[src/rtl/fetch_stage_pkg.sv]
// Shared types for the fetch stage: machine word, opcode field, fetch FSM states.
// Latency: n/a (types and constants only).
// Backpressure: n/a.
package fetch_stage_pkg;

  typedef logic [31:0] word_t;
  typedef logic [5:0]  opcode_t;

  // Bubble word inserted into IF/ID when no real instruction is latched.
  localparam word_t NOP_WORD_DEFAULT = 32'h0000_0000;

  typedef enum logic [1:0] {
    FETCH  = 2'd0,
    HOLD   = 2'd1,
    HALTED = 2'd2
  } fetch_state_t;

endpackage

[src/rtl/fetch_hold_buf.sv]
// One-entry holding register for {instr, pc4} captured while IF/ID is stalled.
// Latency: loaded value visible one cycle after load_i.
// Backpressure: none; the owner never loads while valid_o is set.
module fetch_hold_buf
  import fetch_stage_pkg::*;
(
  input  logic        clk_i,
  input  logic        rst_i,
  input  logic        load_i,
  input  logic        clear_i,
  input  logic [31:0] instr_i,
  input  logic [31:0] pc4_i,
  output logic [31:0] instr_o,
  output logic [31:0] pc4_o,
  output logic        valid_o
);

  word_t instr_q;
  word_t pc4_q;
  logic  valid_q;

  // Clear wins over load so a squash in the same cycle leaves the entry empty.
  always_ff @(posedge clk_i) begin
    if (rst_i || clear_i) begin
      instr_q <= '0;
      pc4_q   <= '0;
      valid_q <= 1'b0;
    end else if (load_i) begin
      instr_q <= instr_i;
      pc4_q   <= pc4_i;
      valid_q <= 1'b1;
    end
  end

  assign instr_o = instr_q;
  assign pc4_o   = pc4_q;
  assign valid_o = valid_q;

endmodule

[src/rtl/fetch_stage.sv]
// Instruction fetch + IF/ID register; PC, iREN/ihit handshake, stall buffering, redirect, halt.
// Latency: fetched word appears in IF/ID one cycle after ihit (or on stall release via hold buffer).
// Backpressure: stall holds IF/ID; a word arriving under stall parks in a 1-entry buffer and REN drops.
// Optional macro FETCH_PERF_EN adds fetch_count/stall_count performance counters.
module fetch_stage
  import fetch_stage_pkg::*;
#(
  parameter logic [31:0] PC_INIT  = 32'h0000_0000,
  parameter logic [31:0] NOP_WORD = NOP_WORD_DEFAULT
) (
  input  logic        CLK,
  input  logic        RST,
  input  logic        ihit,
  input  logic [31:0] imemload,
  output logic        imemREN,
  output logic [31:0] imemaddr,
  input  logic        stall,
  input  logic        redirect_en,
  input  logic [31:0] redirect_pc,
  input  logic        halt,
  output logic [31:0] instr_IF_ID,
  output logic [5:0]  opcode_IF_ID,
  output logic [5:0]  func_IF_ID,
  output logic [15:0] imm16_IF_ID,
  output logic [31:0] pc4_IF_ID,
  output logic        valid_IF_ID
`ifdef FETCH_PERF_EN
  ,
  output logic [31:0] fetch_count,
  output logic [31:0] stall_count
`endif
);

  fetch_state_t state_q, state_d;
  word_t        pc_q, pc_d;
  word_t        instr_q, instr_d;
  word_t        pc4_q, pc4_d;
  logic         valid_q, valid_d;
  word_t        pc_plus4;

  logic         hb_load;
  logic         hb_clear;
  word_t        hb_instr;
  word_t        hb_pc4;
  logic         hb_valid;

  // Wraps modulo 2^32; no alignment check.
  assign pc_plus4 = pc_q + 32'd4;

  fetch_hold_buf u_hold_buf (
    .clk_i   (CLK),
    .rst_i   (RST),
    .load_i  (hb_load),
    .clear_i (hb_clear),
    .instr_i (imemload),
    .pc4_i   (pc_plus4),
    .instr_o (hb_instr),
    .pc4_o   (hb_pc4),
    .valid_o (hb_valid)
  );

  // Next-state: redirect beats halt beats normal fetch/hold/halted behaviour.
  always_comb begin
    state_d  = state_q;
    pc_d     = pc_q;
    instr_d  = instr_q;
    pc4_d    = pc4_q;
    valid_d  = valid_q;
    hb_load  = 1'b0;
    hb_clear = 1'b0;

    if (redirect_en && (state_q != HALTED)) begin
      // Squash regardless of stall; any ihit data this cycle is dropped.
      pc_d     = redirect_pc;
      instr_d  = NOP_WORD;
      valid_d  = 1'b0;
      hb_clear = 1'b1;
      state_d  = FETCH;
    end else if (halt) begin
      state_d  = HALTED;
      hb_clear = 1'b1;
      if (!stall) begin
        instr_d = NOP_WORD;
        valid_d = 1'b0;
      end
    end else begin
      case (state_q)
        FETCH: begin
          if (ihit && !stall) begin
            instr_d = imemload;
            pc4_d   = pc_plus4;
            valid_d = 1'b1;
            pc_d    = pc_plus4;
          end else if (ihit) begin
            // ID is stalled: park the word and stop requesting until it drains.
            hb_load = 1'b1;
            pc_d    = pc_plus4;
            state_d = HOLD;
          end else if (!stall) begin
            instr_d = NOP_WORD;
            valid_d = 1'b0;
          end
        end
        HOLD: begin
          if (!stall) begin
            instr_d  = hb_instr;
            pc4_d    = hb_pc4;
            valid_d  = hb_valid;
            hb_clear = 1'b1;
            state_d  = FETCH;
          end
        end
        HALTED: begin
          if (!stall) begin
            instr_d = NOP_WORD;
            valid_d = 1'b0;
          end
        end
        default: state_d = FETCH;
      endcase
    end
  end

  // State, PC and IF/ID register with synchronous reset.
  always_ff @(posedge CLK) begin
    if (RST) begin
      state_q <= FETCH;
      pc_q    <= PC_INIT;
      instr_q <= NOP_WORD;
      pc4_q   <= '0;
      valid_q <= 1'b0;
    end else begin
      state_q <= state_d;
      pc_q    <= pc_d;
      instr_q <= instr_d;
      pc4_q   <= pc4_d;
      valid_q <= valid_d;
    end
  end

  assign imemaddr     = pc_q;
  assign imemREN      = (state_q == FETCH) && !RST;
  assign instr_IF_ID  = instr_q;
  assign opcode_IF_ID = opcode_t'(instr_q[31:26]);
  assign func_IF_ID   = instr_q[5:0];
  assign imm16_IF_ID  = instr_q[15:0];
  assign pc4_IF_ID    = pc4_q;
  assign valid_IF_ID  = valid_q;

`ifdef FETCH_PERF_EN
  logic [31:0] fetch_cnt_q, fetch_cnt_d;
  logic [31:0] stall_cnt_q, stall_cnt_d;

  // Count accepted fetches and non-halted stall cycles; both wrap naturally.
  always_comb begin
    fetch_cnt_d = fetch_cnt_q;
    stall_cnt_d = stall_cnt_q;
    if ((state_q == FETCH) && ihit && !redirect_en && !halt)
      fetch_cnt_d = fetch_cnt_q + 32'd1;
    if (stall && (state_q != HALTED))
      stall_cnt_d = stall_cnt_q + 32'd1;
  end

  // Counter registers.
  always_ff @(posedge CLK) begin
    if (RST) begin
      fetch_cnt_q <= '0;
      stall_cnt_q <= '0;
    end else begin
      fetch_cnt_q <= fetch_cnt_d;
      stall_cnt_q <= stall_cnt_d;
    end
  end

  assign fetch_count = fetch_cnt_q;
  assign stall_count = stall_cnt_q;
`endif

endmodule

[config.mk]
export PLATFORM = ihp-sg13g2
export DESIGN_NAME = fetch_stage
export DESIGN_NICKNAME = d
export VERILOG_FILES = /design/src/rtl/fetch_stage_pkg.sv /design/src/rtl/fetch_hold_buf.sv /design/src/rtl/fetch_stage.sv
export SDC_FILE = /design/constraint.sdc
export NUM_CORES = 1
export LEC_CHECK = 0
export ABC_AREA = 1
export BUFFER_PORTS_ARGS = -buffer_cell sg13g2_buf_2
export CORE_MARGIN = 30
export CORE_UTILIZATION = 35
export DETAILED_ROUTE_END_ITERATION = 10
export HOLD_SLACK_MARGIN = 0.05
export SLEW_MARGIN = 20
export SYNTH_ARGS = -nofsm -noshare
export SYNTH_HDL_FRONTEND = slang
export SYNTH_HIERARCHICAL = 1
export SYNTH_SLANG_ARGS = --single-unit
[constraint.sdc]
create_clock -name CLK -period 4.6 [get_ports CLK]
set_clock_uncertainty 0.1 [all_clocks]
set_input_delay 0.46 -clock CLK [delete_from_list [all_inputs] [get_ports CLK]]
set_output_delay 0.46 -clock CLK [all_outputs]
set_load 0.05 [all_outputs]
[ihp-sg13g2_excerpts/config.mk]
# Some lines of ihp-sg13g2/config.mk
# The design's config.mk overrides what is set with ?=.
export DONT_USE_CELLS += \
sg13g2_lgcp_1 \
sg13g2_sighold \
sg13g2_slgcp_1 \
sg13g2_dfrbp_2
export CORE_MARGIN ?= 17.5
export PLACE_DENSITY ?= 0.65
export MIN_ROUTING_LAYER    ?= Metal2
export MAX_ROUTING_LAYER    ?= Metal5
[ihp-sg13g2_excerpts/tech.lef]
# Some lines of ihp-sg13g2/lef/sg13g2_tech.lef
LAYER Metal1
  TYPE ROUTING ;
  DIRECTION HORIZONTAL ;
  PITCH 0.42 ;
  WIDTH 0.16 ;
END Metal1
LAYER Metal2
  TYPE ROUTING ;
  DIRECTION VERTICAL ;
  PITCH 0.48 ;
  WIDTH 0.20 ;
END Metal2
LAYER Metal3
  TYPE ROUTING ;
  DIRECTION HORIZONTAL ;
  PITCH 0.42 ;
  WIDTH 0.20 ;
END Metal3
LAYER Metal4
  TYPE ROUTING ;
  DIRECTION VERTICAL ;
  PITCH 0.48 ;
  WIDTH 0.20 ;
END Metal4
LAYER Metal5
  TYPE ROUTING ;
  DIRECTION HORIZONTAL ;
  PITCH 0.42 ;
  WIDTH 0.20 ;
END Metal5
# Some lines of ihp-sg13g2/lef/sg13g2_stdcell.lef
SITE CoreSite
  CLASS CORE ;
  SIZE 0.48 BY 3.78 ;
END CoreSite
[ihp-sg13g2_excerpts/setRC.tcl]
# Some lines of ihp-sg13g2/setRC.tcl
# Resistance in kohm and capacitance in pF, per um of wire. Final timing uses extracted values instead.
set_layer_rc -layer Metal2 -resistance 2.53519E-03 -capacitance 1.69121E-04
set_layer_rc -layer Metal3 -resistance 1.54329E-03 -capacitance 1.82832E-04
set_layer_rc -layer Metal4 -resistance 6.31424E-04 -capacitance 1.66454E-04
set_layer_rc -layer Metal5 -resistance 6.84051E-04 -capacitance 8.57431E-05
set_wire_rc -signal -resistance 2.07259E-03 -capacitance 1.73072E-04
set_wire_rc -clock -resistance 2.48603E-03 -capacitance 1.44812E-04
[ihp-sg13g2_excerpts/cells.lib]
/* Parts of the Liberty data used for synthesis and timing (excerpt, values as in the source).
   Cells: for some kinds of gate, the type with the most total area after synthesis of run 1. Some
   cells of the worst setup path after layout of run 1 are included. Some of that path's arcs have
   their delay table, with only the index points near the path's slews and loads. Of an arc's
   conditions, only those that set its delay on the path are kept. Further tables are examples, with
   their first few index points only. Everything else is left out. */
/* ihp-sg13g2/lib/sg13g2_stdcell_typ_1p20V_25C.lib */
library (sg13g2_stdcell_typ_1p20V_25C) {
  delay_model : table_lookup;
  capacitive_load_unit (1,pf);
  leakage_power_unit : "1pW";
  time_unit : "1ns";
  voltage_unit : "1V";
  nom_temperature : 25;
  nom_voltage : 1.2;
  operating_conditions (sg13g2_stdcell_typ_1p20V_25C) {
    process : 1;
    temperature : 25;
    voltage : 1.2;
  }
  lu_table_template (TIMING_DELAY_7x7ds1) {
    variable_1 : input_net_transition;
    variable_2 : total_output_net_capacitance;
  }
  power_lut_template (passive_POWER_7x1ds1) {
    variable_1 : input_transition_time;
  }
  cell (sg13g2_a21oi_1) {
    area : 9.072;
    cell_leakage_power : 114.477;
    pin (Y) {
      direction : "output";
      function : "!((A1*A2)+B1)";
      max_capacitance : 0.3;
    }
    pin (A1) {
      direction : "input";
      capacitance : 0.00301392;
      rise_capacitance : 0.00298592;
      fall_capacitance : 0.00304192;
    }
    pin (A2) {
      direction : "input";
      capacitance : 0.00304949;
      rise_capacitance : 0.00309582;
      fall_capacitance : 0.00300316;
    }
    pin (B1) {
      direction : "input";
      capacitance : 0.00287829;
      rise_capacitance : 0.0029488;
      fall_capacitance : 0.00280779;
    }
  }
  cell (sg13g2_dfrbpq_1) {
    area : 48.9888;
    cell_leakage_power : 510.516;
    pin (Q) {
      direction : "output";
      function : "IQ";
      max_capacitance : 0.3;
      timing () {
        related_pin : "CLK";
        timing_sense : non_unate;
        timing_type : rising_edge;
        cell_rise (TIMING_DELAY_7x7ds1) {
          index_1 ("0.0186, 0.0966");
          index_2 ("0.0234, 0.039, 0.0648");
          values ( \
            "0.221556, 0.264872, 0.336742", \
            "0.259702, 0.303134, 0.374646" \
          );
        }
      }
    }
    pin (CLK) {
      direction : "input";
      capacitance : 0.00276968;
      rise_capacitance : 0.00296935;
      fall_capacitance : 0.00253673;
      internal_power () {
        rise_power (passive_POWER_7x1ds1) {
          index_1 ("0.0186, 0.0966, 0.174");
          values ( \
            "0.0110468, 0.0106605, 0.0106869" \
          );
        }
      }
    }
    pin (D) {
      direction : "input";
      capacitance : 0.00141962;
      rise_capacitance : 0.00140953;
      fall_capacitance : 0.00142972;
    }
    pin (RESET_B) {
      direction : "input";
      capacitance : 0.00508666;
      rise_capacitance : 0.00509659;
      fall_capacitance : 0.00507838;
    }
    ff (IQ,IQN) {
      clear : "RESET_B'";
      clocked_on : "CLK";
      next_state : "D";
    }
  }
  cell (sg13g2_inv_1) {
    area : 5.4432;
    cell_leakage_power : 63.0032;
    pin (Y) {
      direction : "output";
      function : "!(A)";
      max_capacitance : 0.3;
      timing () {
        related_pin : "A";
        timing_sense : negative_unate;
        timing_type : combinational;
        cell_fall (TIMING_DELAY_7x7ds1) {
          index_1 ("0.0966, 0.174");
          index_2 ("0.001, 0.0234");
          values ( \
            "0.0396842, 0.11785", \
            "0.0504068, 0.151895" \
          );
        }
      }
    }
    pin (A) {
      direction : "input";
      capacitance : 0.00286745;
      rise_capacitance : 0.0029192;
      fall_capacitance : 0.00281571;
    }
  }
  cell (sg13g2_nand2_1) {
    area : 7.2576;
    cell_leakage_power : 81.2456;
    pin (Y) {
      direction : "output";
      function : "!(A*B)";
      max_capacitance : 0.3;
    }
    pin (A) {
      direction : "input";
      capacitance : 0.00288593;
      rise_capacitance : 0.00292764;
      fall_capacitance : 0.00284422;
    }
    pin (B) {
      direction : "input";
      capacitance : 0.00297812;
      rise_capacitance : 0.00309603;
      fall_capacitance : 0.0028602;
    }
  }
  cell (sg13g2_nand2_2) {
    area : 10.8864;
    pin (Y) {
      direction : "output";
      function : "!(A*B)";
      max_capacitance : 0.6;
      timing () {
        related_pin : "B";
        timing_sense : negative_unate;
        timing_type : combinational;
        cell_fall (TIMING_DELAY_7x7ds1) {
          index_1 ("0.0186, 0.0966, 0.174");
          index_2 ("0.001, 0.0468, 0.078");
          values ( \
            "0.0335398, 0.133185, 0.199677", \
            "0.0573555, 0.170153, 0.237361", \
            "0.0707263, 0.201703, 0.271956" \
          );
        }
      }
    }
    pin (A) {
      direction : "input";
      capacitance : 0.00559162;
      rise_capacitance : 0.00568422;
      fall_capacitance : 0.00549903;
    }
    pin (B) {
      direction : "input";
      capacitance : 0.00571313;
      rise_capacitance : 0.00595231;
      fall_capacitance : 0.00547395;
    }
  }
  cell (sg13g2_nor2b_1) {
    area : 9.072;
    pin (Y) {
      direction : "output";
      function : "!(A+!B_N)";
      max_capacitance : 0.3;
      timing () {
        related_pin : "A";
        timing_sense : negative_unate;
        timing_type : combinational;
        cell_rise (TIMING_DELAY_7x7ds1) {
          index_1 ("0.0186, 0.0966");
          index_2 ("0.001, 0.0234");
          values ( \
            "0.035322, 0.168088", \
            "0.0582541, 0.20336" \
          );
        }
      }
    }
    pin (A) {
      direction : "input";
      capacitance : 0.00292348;
      rise_capacitance : 0.00299738;
      fall_capacitance : 0.00284958;
    }
    pin (B_N) {
      direction : "input";
      capacitance : 0.00226593;
      rise_capacitance : 0.00229613;
      fall_capacitance : 0.00223574;
    }
  }
  cell (sg13g2_xor2_1) {
    area : 14.5152;
    pin (X) {
      direction : "output";
      function : "(A^B)";
      max_capacitance : 0.3;
      timing () {
        related_pin : "B";
        timing_sense : positive_unate;
        timing_type : combinational;
        when : "!A";
        cell_rise (TIMING_DELAY_7x7ds1) {
          index_1 ("0.0966, 0.174, 0.3294, 0.6408");
          index_2 ("0.001, 0.0234");
          values ( \
            "0.106176, 0.236836", \
            "0.127468, 0.258204", \
            "0.158904, 0.289961", \
            "0.203132, 0.33678" \
          );
        }
      }
    }
    pin (A) {
      direction : "input";
      capacitance : 0.00574527;
      rise_capacitance : 0.00581365;
      fall_capacitance : 0.00567688;
    }
    pin (B) {
      direction : "input";
      capacitance : 0.00513561;
      rise_capacitance : 0.00521677;
      fall_capacitance : 0.00505445;
    }
  }
}
After elaboration in Yosys (flattened, before gate mapping)
Index checks and enable logic that the tools add are counted.
Widths: inputs -> output; s select.
Operators by class
  $add $sub $neg: 1
  equal/unequal tests: 13
  mux-type cells: 34
  bitwise logic cells: 3
  reduce and logical (&&, ||, !) cells: 18
Operators by type and width (count)
  $mux 32: 12
  $pmux 32 s3: 1
  $pmux 32 s2: 1
  $add 32x3->32 const B: 1
  $mux 1: 14
  $ne 2x2->1 const B: 6
  $ne 3x3->1 const B: 3
  $mux 2: 4
  $reduce_and 4->1: 2
  $pmux 2 s3: 1
  $reduce_and 3->1: 2
  $reduce_and 5->1: 1
  $ne 4x4->1 const B: 1
  $reduce_bool 2->1: 2
  $reduce_bool 4->1: 1
  $logic_and 1x1->1: 3
  $not 1->1: 3
  $pmux 1 s3: 1
  $reduce_bool 3->1: 1
  $reduce_or 3->1: 1
  $eq 2x1->1 const B: 1
  $eq 2x2->1 const B: 1
  $logic_not 1->1: 2
  $logic_not 2->1: 1
  3 further kinds: 3
Word-level totals
  register bits: 164
  logic and storage cells: 78

Longest topological paths before layout
Gate-level depths: netlist of run 1.
  depth after elaboration: 6
  gate-level depth with buffers: 16

Hierarchy
Netlist of run 1, hierarchy kept.
Modules (own cells, without submodules)
  fetch_stage: instances 1, cells each 693, area an instance 9901.1 sq um, sequential area each 4849.9 sq um
  fetch_hold_buf: instances 1, cells each 474, area an instance 6178.0 sq um, sequential area each 3184.3 sq um

Worst setup path before layout of run 1
Ideal clock, no wire load.
  path kind: reg2reg
  start: register pc_q[2], in the netlist imemaddr[2]
  end: register u_hold_buf.pc4_q[30], in the netlist u_hold_buf/pc4_o[30]
  library setup time: 0.120 ns
  data arrival time: 2.126 ns
  required time: 4.380 ns
  path slack: 2.254 ns
  stages on the path, launching flop included: 14
  cell sequence: dfrbpq_1 -> nand2_2 -> nor3_2 -> nand4_1 -> nor3_2 -> nand4_1 -> nor3_2 -> nand4_1 -> nor3_2 -> xor2_1 -> inv_1 -> nand2_1 -> nand2_1 -> nor2b_1
Between the ends
  cells in the longest elaborated chain, start to end: 1
Ends and longest elaborated chain
  start: declaration: RTL line fetch_stage.sv:35  | word_t pc_q, pc_d;
  start signal: assignment: RTL line fetch_stage.sv:134  | pc_q <= pc_d;
  $add 32x3->32: RTL line fetch_stage.sv:48  | assign pc_plus4 = pc_q + 32'd4;
  via pc_plus4[30]: RTL line fetch_stage.sv:39  | word_t pc_plus4;
  end signal: assignment: RTL line fetch_hold_buf.sv:30  | pc4_q <= pc4_i;
  end: declaration: RTL line fetch_hold_buf.sv:19  | word_t pc4_q;
The timed path passes the listed nets, and every way through them passes these cells.
A chain may end at the register's enable or synchronous reset.

Final worst setup path of run 1
  start: register pc_q[3], in the netlist imemaddr[3]
  end: register u_hold_buf.pc4_q[30], in the netlist u_hold_buf/pc4_o[30]
Same word-level chain as after synthesis.

Use of the excerpt's cells after synthesis of run 1
Instances and area
  dfrbpq_1: count 164, area of all instances 8034.2 sq um
  nand2_1: count 297, area of all instances 2155.5 sq um
  a21oi_1: count 137, area of all instances 1242.9 sq um
  inv_1: count 181, area of all instances 985.2 sq um
  nor2b_1: count 95, area of all instances 861.8 sq um
  xor2_1: count 8, area of all instances 116.1 sq um
  nand2_2: count 1, area of all instances 10.9 sq um
  types not in the excerpt (19): count 284, area of all instances 2672.6 sq um
  total: count 1167, area of all instances 16079.2 sq um

Cell delays on the worst setup path of the routed design of run 1
With extracted wires. A load is pins plus wire; the timer also models wire resistance, so a delay can differ from the table's value at that load.
Launch
  path kind: reg2reg
  launch clock arrival: 0.3699 ns
Arcs
  dfrbpq_1: arc CLK -> Q, edge in and out rise -> rise, wire delay to the input 0.0000 ns, input transition 0.0288 ns, fanout 4, load 0.0256 pF, cell delay 0.2326 ns
  nand2_2: arc B -> Y, edge in and out rise -> fall, wire delay to the input 0.0002 ns, input transition 0.1099 ns, fanout 3, load 0.0171 pF, cell delay 0.1003 ns
  nor3_2: arc C -> Y, edge in and out fall -> rise, wire delay to the input 0.0001 ns, input transition 0.0738 ns, fanout 5, load 0.0230 pF, cell delay 0.1641 ns
  nand4_1: arc A -> Y, edge in and out rise -> fall, wire delay to the input 0.0003 ns, input transition 0.1765 ns, fanout 3, load 0.0211 pF, cell delay 0.2830 ns
  nor3_2: arc C -> Y, edge in and out fall -> rise, wire delay to the input 0.0005 ns, input transition 0.2709 ns, fanout 5, load 0.0227 pF, cell delay 0.2162 ns
  nand4_1: arc A -> Y, edge in and out rise -> fall, wire delay to the input 0.0003 ns, input transition 0.2004 ns, fanout 4, load 0.0226 pF, cell delay 0.3056 ns
  nor3_2: arc C -> Y, edge in and out fall -> rise, wire delay to the input 0.0004 ns, input transition 0.2893 ns, fanout 6, load 0.0337 pF, cell delay 0.2830 ns
  nand4_1: arc A -> Y, edge in and out rise -> fall, wire delay to the input 0.0008 ns, input transition 0.2712 ns, fanout 3, load 0.0238 pF, cell delay 0.3434 ns
  nor3_2: arc C -> Y, edge in and out fall -> rise, wire delay to the input 0.0004 ns, input transition 0.3074 ns, fanout 4, load 0.0181 pF, cell delay 0.1991 ns
  xor2_1: arc B -> X, edge in and out rise -> rise, wire delay to the input 0.0001 ns, input transition 0.1787 ns, fanout 3, load 0.0167 pF, cell delay 0.2201 ns
  inv_1: arc A -> Y, edge in and out rise -> fall, wire delay to the input 0.0002 ns, input transition 0.1669 ns, fanout 1, load 0.0038 pF, cell delay 0.0619 ns
  nand2_1: arc A -> Y, edge in and out fall -> rise, wire delay to the input 0.0000 ns, input transition 0.0429 ns, fanout 1, load 0.0033 pF, cell delay 0.0365 ns
  nand2_1: arc A -> Y, edge in and out rise -> fall, wire delay to the input 0.0000 ns, input transition 0.0485 ns, fanout 1, load 0.0034 pF, cell delay 0.0495 ns
  nor2b_1: arc A -> Y, edge in and out fall -> rise, wire delay to the input 0.0000 ns, input transition 0.0525 ns, fanout 1, load 0.0023 pF, cell delay 0.0535 ns
At the end point
  data arrival time: 2.9223 ns
  required time: 4.7453 ns
  path slack: 1.8230 ns

==> results of run 1 <==
==> cell families (layout without fill, tap and decap cells) <==
logic type	Yosys count	in the layout	synth area share [%]
buffers and inverters	281	523	11.51
flip-flops	164	164	49.97
XOR/XNOR	17	17	1.535
AND/OR/NAND/NOR	467	467	22.99
AO/OA/AOI/OAI	236	236	13.91
other	2	164	0.09027
==> metal layers <==
metal / wire length (um) / global-route usage, %
Metal4: 264 / 0
Metal5: 0 / 0
Metal2: 19170 / 14.87
Metal3: 18220 / 11.40
==> metrics by stage <==
step	utilization, %	worst slack (ns)	cell area (um2)
2_1_floorplan	-	2.254	17260
3_3_place_gp	41.58	2.013	18840
3_5_place_dp	41.58	1.936	18840
4_1_cts	44.95	1.876	20370
5_1_grt	44.95	1.506	20370
6_report	44.95	1.823	20370
==> sequential cells by signal, indices dropped and copies added, names as in the netlist <==
name	count
imemaddr	32
valid_IF_ID	1
state_q	2
u_hold_buf/valid_o	1
u_hold_buf/pc4_o	32
u_hold_buf/instr_o	32
instr_IF_ID	32
pc4_IF_ID	32
==> how the worst max path moves through the flow <==
stage | startpoint | end | slack [ns] | depth (start not counted)
floorplan | imemaddr[2] | u_hold_buf/pc4_o[30] | 2.25 | 13
global placement | imemaddr[2] | u_hold_buf/pc4_o[30] | 2.01 | 13
detailed placement | imemaddr[3] | u_hold_buf/pc4_o[30] | 1.94 | 13
CTS | imemaddr[3] | u_hold_buf/pc4_o[30] | 1.88 | 13
global route | imemaddr[2] | u_hold_buf/pc4_o[30] | 1.51 | 13
finish | imemaddr[3] | u_hold_buf/pc4_o[30] | 1.82 | 13
==> critical path: stages (launching register included) <==
cell	delay (ns)
dfrbpq_1	0.23
nand2_2	0.10
nor3_2	0.16
nand4_1	0.28
nor3_2	0.22
nand4_1	0.31
nor3_2	0.28
nand4_1	0.34
nor3_2	0.20
xor2_1	0.22
inv_1	0.06
nand2_1	0.04
nand2_1	0.05
nor2b_1	0.05
==> power by group through the flow <==
stage	registers, mW	logic (mW)	clock network (mW)
floorplan	2.04	0.140	0
global placement	2.01	0.261	0
detailed placement	2.01	0.263	0
CTS	1.99	0.264	1.54
global route	1.99	0.292	1.60
finish	1.99	0.264	1.52
==> layout by cell type (no fill, tap or decap), drive strengths merged <==
cell    Yosys  layout
dfrbpq    164     164
nor2b      95      95
inv       182     186
nand3       9       9
o21ai      48      48
tiehi       2     164
a221oi      1       1
nand4       3       3
nor4        1       1
buf        99     337
nand2b     24      24
nand2     298     298
and2        1       1
a22oi      49      49
nor2       26      26
nor3       10      10
xor2        8       8
a21o        1       1
xnor2       9       9
a21oi     137     137
==> cell type report <==
type,count,area (um2)
fill,2861,24950
sequential,164,8034
multi-input combinational,720,6182
timing repair buffer,288,2444
clock buffer,49,1504
tie,164,1190
inverter,182,992.5
clock inverter,4,21.77
==> flow_summary.toml, run 1 <==
[synth]
yosysSeqAreaShare_pct = 49.97
synth_top_area_share_pct = 49.97
avgSynthCellArea_um2 = 13.78
ys_top_cells_by_area = "dfrbpq_1, nand2_1, a21oi_1"
synthFlopType = "dfrbpq_1"
yosysMostFrequentCell = "nand2_1"
synth_commonest_cells = "nand2_1, inv_1, dfrbpq_1"
ys_ff_latch = 164
synth_top_cell_by_area = "dfrbpq_1"
synth_cell_types = 26
syn_area_mm2 = 0.01608
ys_warn_count = 4
netlist_instances = 1167

[floorplanning]
start_util_pct = 35.49
die_x_um = 274.4
n_tap_cell = 0
row_count = 56
coreArea_mm2 = 0.04532
dieArea_mm2 = 0.07527
ios = 196
die_h_um = 274.4

[clocking]
cts_buffer_depth = 3
htree_levels = 5
clkSlewWorstSetupHoldPaths_ns = 0.03
cts.sinks = 164
cts_setup_buffers = 0
hold_buffers = 0
insertion_delay_ns = 0.37
tritoncts = "built"
cts_buffers = 49
cts_root_buffer = "buf_8"
postCtsResizedCells = 0

[route]
wire_per_inst_um = 23.97
routed_wl_um = 37650
viasPerCell = 5.066
antenna_left = 0
vias = 7958
drc_errors = 0
dr.pass1.iters = 4
drtIter0Drc = 378

[critical_path]
cp-end-kind = "flip-flop"
r2r_start = "imemaddr[3]"
cp_max_fo = 6
rrSetupSlack_ns = 1.82
timing.reg2reg.worst_path_depth = 13
critPathKind = "reg -> reg"
cp.required_ns = 4.75
r2r_end = "u_hold_buf/pc4_o[30]"
startpoint_type = "flip-flop"
arrival_ns = 2.92

[timing]
whs_ns = 0.1533
hold_viol = 0
maxSlewHeadroom_pct = 83.44
period_minus_slack_ns = 2.777
fmax_mhz = 360.1
setup_viol = 0
drv_slew = 0
finalCritPeriodShare_pct = 60.37
rsz0062_at_grt = "false"
drv_fanout = 1
tns_ns = 0
tightest_slew_ns = 0.4153

[power]
p_leak_nw = 1634
p_int_mw = 3.092
p_clk_share_pct = 40.2
switchingPower_mw = 0.6814
finalPower_mw = 3.775
pwr-share-comb_pct = 7.0
seq_power_share_pct = 52.8
sw_frac_of_total_pct = 18.05
ir_drop_uv = 9326
power_density_mw_per_mm2 = 185.3

[placed_design]
dp_hpwl_um = 30800
place_congestion = 0.5815
portBuffers = 195
dp_cells = 1518

[grt]
grt_pass1_vias = 8346
grt_usage_pct = 6.489
grt-ovfl-total = 0
antenna_found_initial = 0
grt_pass1_wl_um = 56710
grt_max_degree = 17

[cells_and_area]
fin_nets = 1639
fin_cells = 1571
syn_to_final_growth_pct = 26.66
final_layout_size_suffix_gt1_share_pct = 16.04
n_antenna_cell = 0

[run_status]
status = "finished with violations"
violations = "fanout limit"

[min_path]
min_to = "imemaddr[1]"
worstHoldStart = "redirect_pc[1]"
min_path_type = "in -> reg"
holdPathStages = 3

[run]
maxCapViolCount = 0
Note: power is estimated with default switching activity, not from simulation.
==> inputs of run 2 (changes only) <==
==> constraint.sdc (replaced) <==
create_clock -name CLK -period 2.8 [get_ports CLK]
set_clock_uncertainty 0.1 [all_clocks]
set_input_delay 0.28 -clock CLK [delete_from_list [all_inputs] [get_ports CLK]]
set_output_delay 0.28 -clock CLK [all_outputs]
set_load 0.05 [all_outputs]
==> flow_summary.toml, run 2 (synthesized netlist as in run 1, its figures left out) <==
[route]
viasPerCell = 5.054
vias = 8259
drtIter0Drc = 290
wl_metal4_um = 527
antenna_left = 0
routed_wl_um = 38880
dr_wl_metal3_um = 18610
wire_per_inst_um = 23.80
dr.pass1.iters = 4
wirelength_metal2_um = 19750
drc_errors = 0

[timing]
period_minus_slack_ns = 2.478
tightest_slew_ns = 0.4671
maxSlewHeadroom_pct = 81.37
tns_ns = 0
whs_ns = 0.07423
drv_slew = 0
finalCritPeriodShare_pct = 88.49
drv_fanout = 1
rsz0062_at_grt = "false"
hold_viol = 0
fmax_mhz = 403.6
setup_viol = 0

[power]
switchingPower_mw = 1.139
p_clk_share_pct = 39.9
ir_drop_uv = 9882
power_density_mw_per_mm2 = 293.1
sw_frac_of_total_pct = 18.18
seq_power_share_pct = 52.2
finalPower_mw = 6.266
p_leak_nw = 1595
p_int_mw = 5.125
pwr-share-comb_pct = 7.8

[cells_and_area]
finalInstanceArea_mm2 = 0.02138
fillers = 2793
fin_nets = 1702
final_common_cell = "nand2_1"
final_layout_size_suffix_gt1_share_pct = 15.79
final_cell_mix = "nand2_1, buf_2, inv_1"
fin_cells = 1634
n_antenna_cell = 0
syn_to_final_growth_pct = 32.96

[critical_path]
critPathKind = "reg -> reg"
startpoint_type = "flip-flop"
arrival_ns = 2.63
cp-end-kind = "flip-flop"
cp_max_fo = 5
cp.required_ns = 2.95

[grt]
antenna_found_initial = 0
use_metal2_pct = 15.57
grt-ovfl-total = 0
gr-usage-metal4_pct = 0
grt_max_degree = 17
grt_pass1_vias = 8743
grt_pass1_wl_um = 59280
grt_usage_pct = 6.732
grt.busiest_layer = "Metal2"
grt.metal3_usage_pct = 11.71

[clocking]
clkSlewWorstSetupHoldPaths_ns = 0.03
cts.sinks = 164
cts_root_buffer = "buf_8"
cts_setup_buffers = 0
htree_levels = 5
cts_buffers = 49
tritoncts = "built"
postCtsResizedCells = 0
cts_buffer_depth = 3
insertion_delay_ns = 0.37

[placed_design]
portBuffers = 195
placed_cell_area_mm2 = 0.01888
dp_hpwl_um = 30680
dp_cells = 1521
place_congestion = 0.5748

[floorplanning]
die_h_um = 274.4
dieArea_mm2 = 0.07527
row_count = 56
ios = 196
die_x_um = 274.4
n_tap_cell = 0
coreArea_mm2 = 0.04532
start_util_pct = 35.49

[run]
maxCapViolCount = 0

[run_status]
violations = "fanout limit"
status = "finished with violations"

[min_path]
min_path_type = "in -> reg"
## run 2: area by class of cell
type / count / area, um2 / area share, %
Clock buffer: 49 / 1504 / 7.035
Clock inverter: 4 / 21.77 / 0.1018
Inverter: 182 / 992.5 / 4.642
Multi-Input combinational cell: 720 / 6182 / 28.91
Sequential cell: 164 / 8034 / 37.58
Tie cell: 164 / 1190 / 5.567
Timing Repair Buffer: 351 / 3456 / 16.17
## run 2: worst paths after layout
| path | start | to | slack [ns] | depth (start not counted) |
|---|---|---|---|---|
| worst max register to register | imemaddr[2] | u_hold_buf/pc4_o[31] | 0.32 | 15 |
| worst min register to register | pc4_IF_ID[21] | pc4_IF_ID[21] | 0.20 | 2 |
| worst max-delay path | imemaddr[2] | u_hold_buf/pc4_o[31] | 0.32 | 15 |
| worst min-delay path | redirect_pc[20] | imemaddr[20] | 0.07 | 3 |
## run 2: repair_timing
| item | CTS | global route |
|---|---|---|
| endpoints found under the setup margin | 0 | 0 |
| endpoints found under the hold margin | 57 | 1 |
| hold buffers | 59 | 1 |
## run 2: critical path, stage by stage (launching register included)
cell and delay (ns):
dfrbpq_1 0.23, nand2_2 0.10, nor3_2 0.16, nand4_1 0.25, nor3_2 0.20, nand4_1 0.23
nor3_2 0.14, nand4_1 0.31, nor3_2 0.20, nand2_1 0.11, nand2_1 0.07, nand2_1 0.09
inv_1 0.04, nand2_1 0.04, nand2_1 0.04, nor2b_1 0.04
## run 2: power groups by stage
stage	clock [mW]	combinational, mW	sequential [mW]
after floorplan	0	0.230	3.36
after global placement	0	0.432	3.30
after detailed placement	0	0.435	3.30
after CTS	2.53	0.489	3.27
after global routing	2.64	0.539	3.28
final	2.50	0.490	3.27
## run 2: metal layers
layer | vias to the layer above | share of wire, %
Metal5 | - | 0
Metal4 | 0 | 1.4
Metal1 | 4492 | -
Metal2 | 3667 | 51
Metal3 | 100 | 48
## run 2: per-stage QoR
stage	util [%]	setup slack, ns
finish	47.18	0.3224
detailed placement	41.65	0.3758
global placement	41.65	0.4680
floorplan	-	0.4541
CTS	47.15	0.2989
global route	47.18	0.1094
==> inputs of run 3 (changes only) <==
--- a/config.mk
+++ b/config.mk
@@ -5,7 +5,6 @@
 export SDC_FILE = /design/constraint.sdc
 export NUM_CORES = 1
 export LEC_CHECK = 0
-export ABC_AREA = 1
 export BUFFER_PORTS_ARGS = -buffer_cell sg13g2_buf_2
 export CORE_MARGIN = 30
 export CORE_UTILIZATION = 35
==> flow_summary.toml, run 3 <==
[route]
drc_errors = 0
routed_wl_um = 41240
wl_metal4_um = 700
drtIter0Drc = 312
wirelength_metal2_um = 22110
viasPerCell = 5.536
wire_per_inst_um = 27.64
antenna_left = 0
vias = 8260
dr.pass1.iters = 4
dr_wl_metal3_um = 18420

[floorplanning]
die_x_um = 277.1
coreArea_mm2 = 0.04664
row_count = 57
dieArea_mm2 = 0.07677
die_h_um = 277.1
start_util_pct = 35.36
ios = 196
n_tap_cell = 0

[cells_and_area]
fin_cells = 1492
final_layout_size_suffix_gt1_share_pct = 20.51
syn_to_final_growth_pct = 30.62
final_common_cell = "buf_2"
final_cell_mix = "buf_2, dfrbpq_1, tiehi"
fin_nets = 1560
fin_util_pct = 46.18
n_antenna_cell = 0

[grt]
grt_pass1_vias = 8697
grt_pass1_wl_um = 61420
antenna_found_initial = 0
grt_usage_pct = 6.966
grt-ovfl-total = 0
grt_max_degree = 17

[run_status]
violations = "fanout limit"
status = "finished with violations"

[synth]
synth_mux_area_share_pct = 0.8803
avgSynthCellArea_um2 = 16.01
synth_comb_area_leader = "simple AND/OR/NAND/NOR gates"
ys_warn_count = 4
netlist_instances = 1030
ys_top_cells_by_area = "dfrbpq_1, nand2_1, o21ai_1"
synthXorXnorAreaFrac_pct = 2.289
synth_cell_types = 35
yosysSeqAreaShare_pct = 48.72
synthFlopType = "dfrbpq_1"
synth_commonest_cells = "dfrbpq_1, nand2_1, o21ai_1"
synth_top_area_share_pct = 48.72
syn_area_mm2 = 0.01649
synthSimpleGateAreaFrac_pct = 21.69
synth_top_cell_by_area = "dfrbpq_1"
synth_compound_area_share_pct = 17.82
ys_ff_latch = 164
yosysMostFrequentCell = "dfrbpq_1"

[timing]
rsz0062_at_grt = "false"
tightest_slew_ns = 0.6817
drv_slew = 0
finalCritPeriodShare_pct = 74.94
drv_fanout = 1
hold_viol = 0
setup_viol = 0
period_minus_slack_ns = 2.098
fmax_mhz = 476.6
maxSlewHeadroom_pct = 72.81
post-route-worst-setup-slack_ns = 0.7018
tns_ns = 0

[critical_path]
r2r_end = "u_hold_buf/pc4_o[26]"
critPathKind = "in -> reg"
cp.required_ns = 2.94
r2r_start = "imemaddr[9]"
critPathLaunch = "halt"
timing.reg2reg.worst_path_depth = 8
arrival_ns = 2.24
rrSetupSlack_ns = 0.76
cp-end-kind = "flip-flop"
cp_max_fo = 8
startpoint_type = "primary input"

[power]
p_leak_nw = 1698
ir_drop_uv = 4579
power_density_mw_per_mm2 = 288.6

[clocking]
cts.sinks = 164
tritoncts = "built"
cts_buffers = 49
clkSlewWorstSetupHoldPaths_ns = 0.03
postCtsResizedCells = 0
cts_buffer_depth = 3
htree_levels = 5
insertion_delay_ns = 0.37
cts_root_buffer = "buf_8"

[placed_design]
dp_hpwl_um = 32630
place_ws_ns = 0.7112
dp_cells = 1376
place_congestion = 0.5594
portBuffers = 195

[run]
maxCapViolCount = 0

[min_path]
worstHoldStart = "redirect_pc[6]"
min_path_type = "in -> reg"
min_to = "imemaddr[6]"
holdPathStages = 3
run 3: cell types whose count changed after synthesis, moves of 45 or more:
| cell | change |
|---|---|
| nand2b_1 | +45 |
| a21oi_1 | -70 |
| a21oi_2 | +50 |
| nand2_1 | -150 |
| inv_1 | -164 |
| nor2b_1 | -57 |
run 3: worst max path at each step:
stage | cells after the start | end
floorplan | 10 | u_hold_buf/pc4_o[29]
global placement | 8 | u_hold_buf/pc4_o[26]
detailed placement | 8 | u_hold_buf/instr_o[29]
CTS | 9 | u_hold_buf/instr_o[29]
global route | 9 | u_hold_buf/instr_o[24]
finish | 9 | u_hold_buf/instr_o[29]
run 3: layout make-up:
type                    instances  area, um2
flip-flops and latches        164       8034
fillers                      2773      25100
multi-input cells             720       7038
clock buffers                  49       1504
clock inverters                 4      21.77
inverters                      17      92.53
tie cells                     164       1190
repair buffers                374       3660
run 3: critical path, stage by stage:
cell	delay, ns
dlygate4sd3_1	0.39
buf_2	0.12
nor2b_1	0.10
nand4_1	0.30
nor2_1	0.45
buf_1	0.25
buf_1	0.18
nand2b_1	0.11
a21oi_1	0.06
run 3: where the power goes:
part / total [mW] / switching (mW) / internal [mW]
logic: 0.463 / 0.287 / 0.175
registers: 3.26 / 0.0329 / 3.23
clock network: 2.49 / 0.794 / 1.70
run 3: through the flow:
step / instance area (um2) / total power, mW / hold slack (ns)
CTS: 21540 / 6.257 / 0.05014
detailed placement: 18990 / 3.693 / 0.1849
floorplan: 17670 / 3.566 / 0.1758
global route: 21540 / 6.412 / 0.05134
finish: 21540 / 6.217 / 0.07018
global placement: 18990 / 3.688 / 0.1845
run 3: logic make-up (layout without fill, tap and decap cells):
logic type,count (synthesis),count (layout)
buf+inv,144,444
xor+xnor,26,26
mux,8,8
other cells,2,164
compound gates,273,273
flops,164,164
simple gates,413,413
run 3: repair_timing:
action                                 4_1_cts  5_1_grt
endpoints found under the hold margin       68        0
setup buffers                                0        0
hold buffers                                63        0
run 3: layer usage:
metal,track usage (%),share of wire [%],up-vias
Metal5,0,0,-
Metal4,0.03916,1.7,0
Metal3,11.32,45,123
Metal2,17.09,54,3763
Metal1,-,-,4374
